--- config.mk ---
export PLATFORM = ihp-sg13g2
export DESIGN_NAME = hazard_ctrl_mc
export DESIGN_NICKNAME = d
export VERILOG_FILES = /design/src/rtl/hazard_ctrl_mc.sv
export SDC_FILE = /design/constraint.sdc
export NUM_CORES = 1
export LEC_CHECK = 0
export ABC_AREA = 1
export BUFFER_PORTS_ARGS = -buffer_cell sg13g2_buf_2
export CORE_AREA = 25 25 130 133
export DETAILED_ROUTE_END_ITERATION = 10
export DIE_AREA = 0 0 155 158
export PLACE_DENSITY = 0.57
export SYNTH_ARGS = -nofsm -noshare
export SYNTH_HDL_FRONTEND = slang
export SYNTH_SLANG_ARGS = --single-unit
--- constraint.sdc ---
create_clock -name clk -period 3.3 [get_ports clk]
set_input_delay 0.33 -clock clk [delete_from_list [all_inputs] [get_ports clk]]
set_output_delay 0.33 -clock clk [all_outputs]
set_load 0.005 [all_outputs]
--- src/rtl/hazard_ctrl_mc.sv ---
// hazard_ctrl_mc: sequential stall/flush controller for the IF, ID, EX and MEM
// pipeline registers. It handles load-use bubbles of configurable depth,
// stall-until-done for the multi-cycle EX unit, branch flushes, a global
// memory freeze, and two saturating performance counters.
//
// state      | meaning
// -----------+-------------------------------------------------------------
// ST_IDLE    | no hazard pending; look at mc start / jump / load-use inputs
// ST_LOAD_WAIT | extra load-use bubbles owed; wait_cnt_q counts them down
// ST_MC_BUSY | multi-cycle EX op running; hold front end until ex_mc_done
//
// Only ST_IDLE reacts to ex_mc_start. In ST_LOAD_WAIT, EX holds a bubble, so
// no multi-cycle op can be starting there.
// LOAD_USE_STALL must be in 1..15 because wait_cnt is four bits wide.
module hazard_ctrl_mc #(
  parameter int REG_IDX_W      = 5,
  parameter int LOAD_USE_STALL = 1,
  parameter int CNT_W          = 16
) (
  input  logic                 clk,
  input  logic                 rst_n,
  input  logic [REG_IDX_W-1:0] id_reg1_idx,
  input  logic [REG_IDX_W-1:0] id_reg2_idx,
  input  logic                 id_uses_reg1,
  input  logic                 id_uses_reg2,
  input  logic [REG_IDX_W-1:0] ex_reg_wr_idx,
  input  logic                 ex_do_mem_read_en,
  input  logic                 pc_jump_enable,
  input  logic                 ex_mc_start,
  input  logic                 ex_mc_done,
  input  logic                 mem_stall,
  output logic                 hazard_fe_enable,
  output logic                 hazard_if_id_enable,
  output logic                 hazard_if_id_clear,
  output logic                 hazard_id_ex_enable,
  output logic                 hazard_id_ex_clear,
  output logic                 hazard_ex_mem_enable,
  output logic                 hazard_ex_mem_clear,
  output logic                 hazard_busy,
  output logic [CNT_W-1:0]     stall_cycles,
  output logic [CNT_W-1:0]     flush_count
);

  typedef enum logic [1:0] {
    ST_IDLE      = 2'd0,
    ST_LOAD_WAIT = 2'd1,
    ST_MC_BUSY   = 2'd2
  } state_t;

  // Extra bubbles that follow the first one, which is issued from ST_IDLE.
  localparam logic [3:0] WAIT_INIT = 4'(LOAD_USE_STALL - 1);

  state_t     state_q, state_d;
  logic [3:0] wait_cnt_q, wait_cnt_d;
  logic       ld_haz;
  logic       flush_inc;

  // Load-use hazard: an ID source matches the load destination in EX. x0 is excluded.
  always_comb begin
    ld_haz = ex_do_mem_read_en && (ex_reg_wr_idx != '0) &&
             ((id_uses_reg1 && (id_reg1_idx == ex_reg_wr_idx)) ||
              (id_uses_reg2 && (id_reg2_idx == ex_reg_wr_idx)));
  end

  // State and bubble-counter register.
  always_ff @(posedge clk or negedge rst_n) begin
    if (!rst_n) begin
      state_q    <= ST_IDLE;
      wait_cnt_q <= '0;
    end else begin
      state_q    <= state_d;
      wait_cnt_q <= wait_cnt_d;
    end
  end

  // Next-state and pipeline control outputs. Reset and mem_stall override everything else.
  always_comb begin
    state_d              = state_q;
    wait_cnt_d           = wait_cnt_q;
    flush_inc            = 1'b0;
    hazard_fe_enable     = 1'b1;
    hazard_if_id_enable  = 1'b1;
    hazard_if_id_clear   = 1'b0;
    hazard_id_ex_enable  = 1'b1;
    hazard_id_ex_clear   = 1'b0;
    hazard_ex_mem_enable = 1'b1;
    hazard_ex_mem_clear  = 1'b0;

    if (!rst_n || mem_stall) begin
      hazard_fe_enable     = 1'b0;
      hazard_if_id_enable  = 1'b0;
      hazard_id_ex_enable  = 1'b0;
      hazard_ex_mem_enable = 1'b0;
    end else begin
      case (state_q)
        ST_IDLE: begin
          if (ex_mc_start && !ex_mc_done) begin
            hazard_fe_enable    = 1'b0;
            hazard_if_id_enable = 1'b0;
            hazard_id_ex_enable = 1'b0;
            hazard_ex_mem_clear = 1'b1;
            state_d             = ST_MC_BUSY;
          end else if (pc_jump_enable) begin
            hazard_if_id_clear = 1'b1;
            hazard_id_ex_clear = 1'b1;
            flush_inc          = 1'b1;
          end else if (ld_haz) begin
            hazard_fe_enable    = 1'b0;
            hazard_if_id_enable = 1'b0;
            hazard_id_ex_clear  = 1'b1;
            if (LOAD_USE_STALL > 1) begin
              wait_cnt_d = WAIT_INIT;
              state_d    = ST_LOAD_WAIT;
            end
          end
        end

        ST_LOAD_WAIT: begin
          hazard_fe_enable    = 1'b0;
          hazard_if_id_enable = 1'b0;
          hazard_id_ex_clear  = 1'b1;
          wait_cnt_d          = wait_cnt_q - 4'd1;
          if (wait_cnt_q == 4'd1) begin
            state_d = ST_IDLE;
          end
        end

        ST_MC_BUSY: begin
          if (ex_mc_done) begin
            state_d = ST_IDLE;
          end else begin
            hazard_fe_enable    = 1'b0;
            hazard_if_id_enable = 1'b0;
            hazard_id_ex_enable = 1'b0;
            hazard_ex_mem_clear = 1'b1;
          end
        end

        default: begin
          state_d = ST_IDLE;
        end
      endcase
    end
  end

  // Busy whenever a multi-cycle hazard is in progress.
  always_comb begin
    hazard_busy = (state_q != ST_IDLE);
  end

  // Saturating counters for stalled fetch cycles and taken branch flushes.
  always_ff @(posedge clk or negedge rst_n) begin
    if (!rst_n) begin
      stall_cycles <= '0;
      flush_count  <= '0;
    end else begin
      if (!hazard_fe_enable && (stall_cycles != '1)) begin
        stall_cycles <= stall_cycles + CNT_W'(1);
      end
      if (flush_inc && (flush_count != '1)) begin
        flush_count <= flush_count + CNT_W'(1);
      end
    end
  end

endmodule

==> results.json, run 1 <==
{
  "synth-compound-area-share_pct": 5.16,
  "slowest_delay_ns": 0.33,
  "port_buffers": 63,
  "vias": 1818,
  "synth_simple_gate_area_share_pct": 38.4,
  "path_buf_inv": 1,
  "fin_worst_skew_ns": 0.00432,
  "die_height_microns": 158,
  "ctsResizeCount": 0,
  "wl_mm": 7.90,
  "start_util_pct": 33.8,
  "diodes": 0,
  "seq_area_frac_synth_pct": 43.4,
  "coreArea_sq_um": 11000,
  "nets": 370,
  "hold_buffers": 0,
  "cts_root_buf": "buf_4",
  "netlist_instances": 266,
  "fin_area_sq_um": 4470,
  "critPathTopFamily": "simple AND/OR/NAND/NOR gates",
  "netlist_top_cells_area": "dfrbpq_1, nand3_1, nand2_1",
  "path_class": "reg -> reg",
  "die-area_sq_um": 24500,
  "cp.arrival_ns": 2.42,
  "cap_violations": 0,
  "viasPerCell": 5.18,
  "place_area_sq_um": 4310,
  "timing_max_transition_violations_final": 0,
  "dieWidth_microns": 155,
  "grt_pass1_wl_mm": 12.3,
  "final-hold-violation-count": 0,
  "crit_required_ns": 3.41,
  "clk_pin_slew_ns": 0.04,
  "routabilityCongestion": 0.506,
  "mostFrequentLayoutCells": "buf_2, nand2_1, inv_1, nand3_1, dfrbpq_1",
  "first_iter_violations": 114,
  "rows": 28,
  "metal3_length_mm": 3.27,
  "first_global_vias": 1874,
  "ios": 64,
  "antenna_found_initial": 0,
  "areaGrowthSynthToFinish_pct": 20.1,
  "crit_start": "flush_count[0]",
  "max_freq_mhz": 432,
  "drc": 0,
  "cp_cell_sequence": "nand2_2 > nor3_2 > nand4_1 > nor3_2 > nand3_1 > nor3_2 > nand3_1 > nand2_2 > buf_1 > nand2_2 > nand2_1",
  "timing.rr.start": "flush_count[0]",
  "avgRoutedWirePerCell_microns": 22.5,
  "pwr_density_cell_nw_per_um2": 236,
  "postRouteAntennaNets": 0,
  "cp_slowest_cell": "nand3_1",
  "synth-xor-area-share_pct": 6.23,
  "grt_max_degree": 9,
  "synth_comb_area_leader": "simple AND/OR/NAND/NOR gates",
  "dp.final_hpwl_mm": 6.45,
  "ir_drop_mv": 2.51,
  "ys_ff_latch": 33,
  "muxShareOfSynthArea_pct": 0,
  "end_kind": "register",
  "status": "finished clean",
  "hp-start": "flush_count[8]",
  "setup_violations": 0,
  "grtUsageTotal_pct": 4.63,
  "worst_slew_pin_slew_ns": 0.302,
  "clock_latency_ns": 0.23,
  "wl_metal4_microns": 109,
  "start_kind": "register",
  "clock_sinks": 33,
  "syn-cell-area_sq_um": 3730,
  "gr-total-overflow": 0,
  "htree_levels": 3,
  "syn_nets": 290,
  "grt_setup_unrepaired": "no",
  "cts_buffers": 9,
  "cts_setup_buffers": 0,
  "yosys.area.top_type": "dfrbpq_1",
  "synth_warnings": 1,
  "postSynthAreaPerCell_sq_um": 14.0,
  "synth_top_flop_cell": "dfrbpq_1",
  "final_common_cell": "buf_2",
  "synth_top_area_share_pct": 43.4,
  "critPathMaxFanout": 7,
  "synth_cell_types": 23,
  "fin_tns_setup_ns": 0,
  "post-route-min-period_ns": 2.31,
  "relSlewSlack_pct": 87.9,
  "n_tap_cell": 0,
  "hold_class": "reg -> reg",
  "cts_tree": "done",
  "fanout_violations": 0,
  "dr.pass1.iters": 4,
  "wl_metal2_mm": 4.52,
  "drive_gt1_share_pct": 29.1,
  "p_leak_nw": 419,
  "fin_crit_sh_pct": 70.1,
  "cts_buffer_depth": 2
}
==> registers in the layout (all words and copies together) (netlist names) <==
name and flops:
state_q 1, flush_count 16, stall_cycles 16
==> cells in the mapped netlist (6+ instances only) <==
master and instances:
a21oi_1 8, nor2_1 18, inv_1 31, nor3_2 6, nor2b_1 15, nand2_1 42
o21ai_1 9, nand2_2 24, dfrbpq_1 33, xnor2_1 8, xor2_1 8, nor3_1 6
nand3_1 38
==> metal layers <==
layer | share of wire, % | up-vias | GRT usage [%]
Metal5 | 0 | - | 0
Metal4 | 1.4 | 0 | 0
Metal3 | 41 | 17 | 6.90
Metal2 | 57 | 757 | 12.3
Metal1 | - | 1044 | -
==> path summary, 6_finish.rpt <==
check / to / slack [ns] / cells past startpoint
max in group asynchronous: stall_cycles[13] / 2.38 / 3
worst max register to register: flush_count[5] / 0.99 / 11
worst max-delay path: flush_count[5] / 0.99 / 11
worst min register to register: flush_count[8] / 0.30 / 2
worst min-delay path: flush_count[8] / 0.30 / 2
min in group asynchronous: flush_count[14] / 0.36 / 1
==> stage by stage <==
step / power, mW / hold WS [ns] / worst slack (ns) / util [%] / instances
2_1_floorplan: 0.767 / 0.284 / 1.57 / - / 266
3_3_place_gp: 0.859 / 0.292 / 0.991 / 39.1 / 335
3_5_place_dp: 0.861 / 0.294 / 0.922 / 39.1 / 335
4_1_cts: 1.07 / 0.309 / 0.910 / 40.6 / 351
5_1_grt: 1.12 / 0.329 / 0.690 / 40.6 / 351
6_report: 1.06 / 0.304 / 0.985 / 40.6 / 351
==> worst min-delay path, stage by stage (launching register included) <==
cell and delay, ns:
dfrbpq_1 0.19, nand2_1 0.04, nand2_1 0.04
==> cell type report <==
cell class,count,area (sq um)
clock buffer,9,131
fill,746,6550
inverter,31,169
timing repair buffer,76,666
sequential,33,1620
multi-input combinational,195,1850
clock inverter,7,38.1
==> power by group <==
| group | internal, mW | total [mW] | switching (mW) |
|---|---|---|---|
| clock network | 0.106 | 0.207 | 0.100 |
| logic | 0.0956 | 0.184 | 0.0884 |
| registers | 0.617 | 0.666 | 0.0493 |
==> cell families (layout without fill, tap and decap cells) <==
family | after synthesis | count (layout)
AO/OA/AOI/OAI | 20 | 20
AND/OR/NAND/NOR | 159 | 159
flip-flops | 33 | 33
XOR/XNOR | 16 | 16
buffers and inverters | 38 | 123
Power figures use the tool's default switching activity.
==> inputs of run 2 (changes only) <==
Settings changed: PLACE_DENSITY 0.57 to 0.59.
Clock period 3.3 ns to 1.9 ns, I/O delays scaled along.
==> run 2 against run 1 <==
Net effect: via count grew 9.4%; core utilization is 1.6 points higher; global-route usage up 0.31 points.
==> results.json, run 2 (synthesis results as in run 1) <==
{
  "status": "finished clean",
  "r2r.worst_path.cells": 11,
  "wl_mm": 8.48,
  "clock_latency_ns": 0.23,
  "first_global_vias": 2032,
  "mostFrequentLayoutCells": "buf_2, nand2_1, inv_1, nand3_1, dfrbpq_1",
  "final-hold-violation-count": 0,
  "pwr_density_cell_nw_per_um2": 398,
  "rows": 28,
  "hold_class": "in -> reg",
  "clock_sinks": 33,
  "ir_drop_mv": 6.40,
  "port_buffers": 63,
  "hold_buffers": 0,
  "final_common_cell": "buf_2",
  "viasPerCell": 5.35,
  "coreArea_sq_um": 11000,
  "r2r_slack_ns": 0.16,
  "diodes": 0,
  "multi_input_area_sq_um": 1850,
  "dp.cells": 347,
  "clk_pin_slew_ns": 0.04,
  "critPathMaxFanout": 7,
  "die_height_microns": 158,
  "timing.rr.start": "stall_cycles[0]",
  "grt_pass1_wl_mm": 13.2,
  "path_class": "reg -> reg",
  "fin_area_sq_um": 4650,
  "dp.final_hpwl_mm": 6.85,
  "nets": 391,
  "cp.arrival_ns": 1.85,
  "post-route-min-period_ns": 1.74,
  "final_core_util_pct": 42.2,
  "cts_tree": "done",
  "postRouteAntennaNets": 0,
  "drc": 0,
  "cts_root_buf": "buf_4",
  "top_regs": "flush_count x16, stall_cycles x16, state_q x1",
  "cts_buffer_depth": 2,
  "end_kind": "register",
  "cts_buffers": 9,
  "avgRoutedWirePerCell_microns": 22.8,
  "drive_gt1_share_pct": 29.0,
  "fin_crit_sh_pct": 91.7,
  "relSlewSlack_pct": 91.0,
  "gr-total-overflow": 0,
  "timing_max_transition_violations_final": 0,
  "antenna_found_initial": 0,
  "max_freq_mhz": 574,
  "start_kind": "register",
  "htree_levels": 3,
  "areaGrowthSynthToFinish_pct": 24.8,
  "grtUsageTotal_pct": 4.94,
  "r2r_end": "stall_cycles[7]",
  "fin_worst_skew_ns": 0.00379,
  "routabilityCongestion": 0.517,
  "vias": 1989,
  "setup_violations": 0,
  "n_tap_cell": 0,
  "die-area_sq_um": 24500,
  "min_path_cells": 4,
  "crit_required_ns": 2.01,
  "grt_max_degree": 9,
  "ff_latch_area_sq_um": 1620,
  "fillCellCount": 734,
  "instances_no_fill": 372,
  "ios": 64,
  "cap_violations": 0,
  "p_leak_nw": 411,
  "worst_slew_pin_slew_ns": 0.225,
  "start_util_pct": 33.8,
  "first_iter_violations": 97,
  "place_area_sq_um": 4410,
  "fanout_violations": 0,
  "hp-start": "mem_stall",
  "dieWidth_microns": 155,
  "dr.pass1.iters": 4,
  "whs_endpoint": "state_q[1]"
}
run 2: cell count changes in the layout (fill, tap and decap cells not counted), sizes merged:
| cell | before | now |
|---|---|---|
| buf | 85 | 106 |
run 2: how the worst max path moves through the flow:
| stage | startpoint | end |
|---|---|---|
| 6_report | stall_cycles[0] | stall_cycles[7] |
| 3_3_place_gp | stall_cycles[0] | stall_cycles[5] |
| 3_5_place_dp | stall_cycles[0] | stall_cycles[7] |
| 2_1_floorplan | flush_count[0] | flush_count[0] |
| 4_1_cts | stall_cycles[0] | stall_cycles[7] |
| 5_1_grt | stall_cycles[0] | stall_cycles[7] |
run 2: metal layers:
| layer | routed length, microns | vias up | global-route usage, % |
|---|---|---|---|
| Metal2 | 4860 | 868 | 13.2 |
| Metal5 | 1 | - | 0 |
| Metal1 | - | 1094 | - |
| Metal3 | 3540 | 25 | 7.30 |
| Metal4 | 76 | 2 | 0 |
run 2: through the flow:
step	hold slack [ns]	power [mW]	setup slack [ns]	TNS (ns)
after detailed placement	0.296	1.50	0.123	0
after CTS	0.218	1.87	0.0942	0
final	0.223	1.85	0.158	0
after floorplan	0.284	1.33	0.169	0
after global placement	0.291	1.49	0.137	0
after global routing	0.223	1.96	-0.00857	-0.00857
run 2: worst max-delay path, cell delays in order (launching register included):
cell	delay (ns)
dfrbpq_2	0.21
nand2_2	0.09
nor3_2	0.18
nand4_1	0.21
nor3_2	0.16
nand3_1	0.14
nor3_2	0.11
nand3_1	0.14
buf_2	0.13
buf_2	0.12
nand3_1	0.05
nand2_1	0.07
run 2: repair_timing:
action,CTS,global route
gates resized for setup,0,3
setup buffers,0,9
setup endpoints to repair,0,8
run 2: power breakdown:
part           internal, mW  switching (mW)  total, mW
Combinational         0.172           0.154      0.326
Sequential             1.07          0.0854       1.16
Clock                 0.184           0.181      0.365
run 2: cell type report:
type	instances	area share, %
clock inverters	7	0.819
multi-input cells	195	39.9
clock buffers	9	2.81
repair buffers	97	18.1
flip-flops and latches	33	34.8
inverters	31	3.63
==> inputs of run 3 (changes only) <==
Settings changed: PLACE_DENSITY 0.59 to 0.57.
Clock period 1.9 ns to 1.8 ns, I/O delays scaled along.
==> run 3 against run 2 <==
Net effect: hold slack worse by 0.012 ns; cell count decreased by 1.6%; combinational power up 6.1%; core utilization is 0.23 points lower; die area stayed put; setup slack improved by 0.033 ns; largest cell class unchanged; highest routed layer is now Metal4.
==> results.json, run 3 (synthesis results as in run 1) <==
{
  "use_metal2_pct": 12.6,
  "htree_levels": 3,
  "r2r_slack_ns": 0.19,
  "whs_endpoint": "state_q[1]",
  "cts_buffers": 9,
  "dp.final_hpwl_mm": 6.56,
  "p_leak_nw": 417,
  "rows": 28,
  "n_tap_cell": 0,
  "final_common_cell": "buf_2",
  "gr-total-overflow": 0,
  "first_global_vias": 1958,
  "worst_slew_pin_slew_ns": 0.250,
  "setup_slack_ns": 0.191,
  "grtUsagemetal4_pct": 0,
  "post-route-min-period_ns": 1.61,
  "fin_tns_setup_ns": 0,
  "mostFrequentLayoutCells": "buf_2, nand2_1, inv_1, nand3_1, dfrbpq_1",
  "end_kind": "register",
  "path_class": "reg -> reg",
  "drive_gt1_share_pct": 29.2,
  "grt_max_degree": 9,
  "start_util_pct": 33.8,
  "hp-start": "mem_stall",
  "ir_drop_mv": 3.76,
  "pwr_density_cell_nw_per_um2": 421,
  "instances_no_fill": 366,
  "ios": 64,
  "critPathMaxFanout": 7,
  "p_total_mw": 1.95,
  "cap_violations": 0,
  "routabilityCongestion": 0.500,
  "dp.cells": 348,
  "cts_root_buf": "buf_4",
  "r2r.worst_path.cells": 11,
  "pre_cts_slack_ns": 0.149,
  "cp.arrival_ns": 1.72,
  "areaGrowthSynthToFinish_pct": 24.1,
  "hold_class": "in -> reg",
  "setup_violations": 0,
  "antenna_found_initial": 0,
  "crit_required_ns": 1.91,
  "cts_buffer_depth": 2,
  "port_buffers": 63,
  "grt_busiest_layer": "Metal2",
  "top_regs": "flush_count x16, stall_cycles x16, state_q x1",
  "crit_start": "stall_cycles[0]",
  "slowest_delay_ns": 0.24,
  "fillCellCount": 720,
  "diodes": 0,
  "timing_max_transition_violations_final": 0,
  "grtUsageTotal_pct": 4.79,
  "final-hold-violation-count": 0,
  "timing.rr.start": "stall_cycles[0]",
  "clk_pin_slew_ns": 0.04,
  "cp_slowest_cell": "dfrbpq_1",
  "viasPerCell": 5.10,
  "fanout_violations": 0,
  "final_core_util_pct": 42.0,
  "max_freq_mhz": 621,
  "hold_buffers": 0,
  "die_height_microns": 158,
  "coreArea_sq_um": 11000,
  "drc": 0,
  "vias": 1868,
  "first_iter_violations": 95,
  "avgRoutedWirePerCell_microns": 22.1,
  "cp_cell_sequence": "nand2_2 > nor3_2 > nand4_1 > nor3_2 > nand3_1 > nor3_2 > nand3_1 > buf_1 > buf_2 > nand3_1 > nand2_1",
  "relSlewSlack_pct": 90.0,
  "dr.pass1.iters": 4,
  "fin_worst_skew_ns": 0.00305,
  "nets": 385,
  "min_path_cells": 4,
  "status": "finished clean",
  "die-area_sq_um": 24500,
  "wl_mm": 8.08,
  "grt_pass1_wl_mm": 12.7,
  "start_kind": "register",
  "grt_setup_unrepaired": "no",
  "clock_sinks": 33,
  "postRouteAntennaNets": 0,
  "cts_tree": "done",
  "grtUsagemetal3_pct": 7.23,
  "fin_crit_sh_pct": 89.4,
  "r2r_end": "stall_cycles[12]",
  "dieWidth_microns": 155,
  "clock_latency_ns": 0.22
}
## run 3: changes by cell type in the layout (fill, tap and decap cells not counted), sizes merged
cell | before | now
buf | 106 | 100
## run 3: what timing repair did
item / in CTS / in global routing
gates resized for setup: 0 / 1
setup buffers: 0 / 2
setup endpoints to repair: 0 / 7
## run 3: worst max path at each step
stage | to | depth (start not counted) | slack [ns]
after floorplan | flush_count[0] | 11 | 0.07
after global placement | stall_cycles[12] | 11 | 0.21
after detailed placement | stall_cycles[12] | 11 | 0.15
after CTS | stall_cycles[12] | 11 | 0.14
after global routing | stall_cycles[12] | 11 | 0.02
final | stall_cycles[12] | 11 | 0.19
## run 3: critical path, delay by kind of cell, from the launching register on
kind                   cells  cell delay (ns)
AND/OR/NAND/NOR            9             0.98
buffers and inverters      2             0.28
flip-flops                 1             0.24
## run 3: layout make-up
cell class / instances / area, sq um / area share, %
timing repair buffer: 91 / 818 / 17.7
clock inverter: 7 / 38.1 / 0.824
clock buffer: 9 / 131 / 2.82
inverter: 31 / 169 / 3.65
multi-input combinational: 195 / 1850 / 40.1
sequential: 33 / 1620 / 34.9
## run 3: where the power goes
group	switching, mW	total (mW)	internal (mW)
Clock	0.187	0.382	0.195
Combinational	0.165	0.346	0.181
Sequential	0.0880	1.22	1.13
## run 3: routing by layer
metal,routed length (microns),vias up
Metal1,-,1083
Metal2,4660,777
Metal3,3360,8
Metal4,64,0
Metal5,0,-
## run 3: per-stage QoR
step / hold WS [ns] / instance area (sq um)
2_1_floorplan: 0.277 / 3730
3_3_place_gp: 0.294 / 4440
3_5_place_dp: 0.290 / 4440
4_1_cts: 0.199 / 4610
5_1_grt: 0.216 / 4630
6_report: 0.211 / 4630
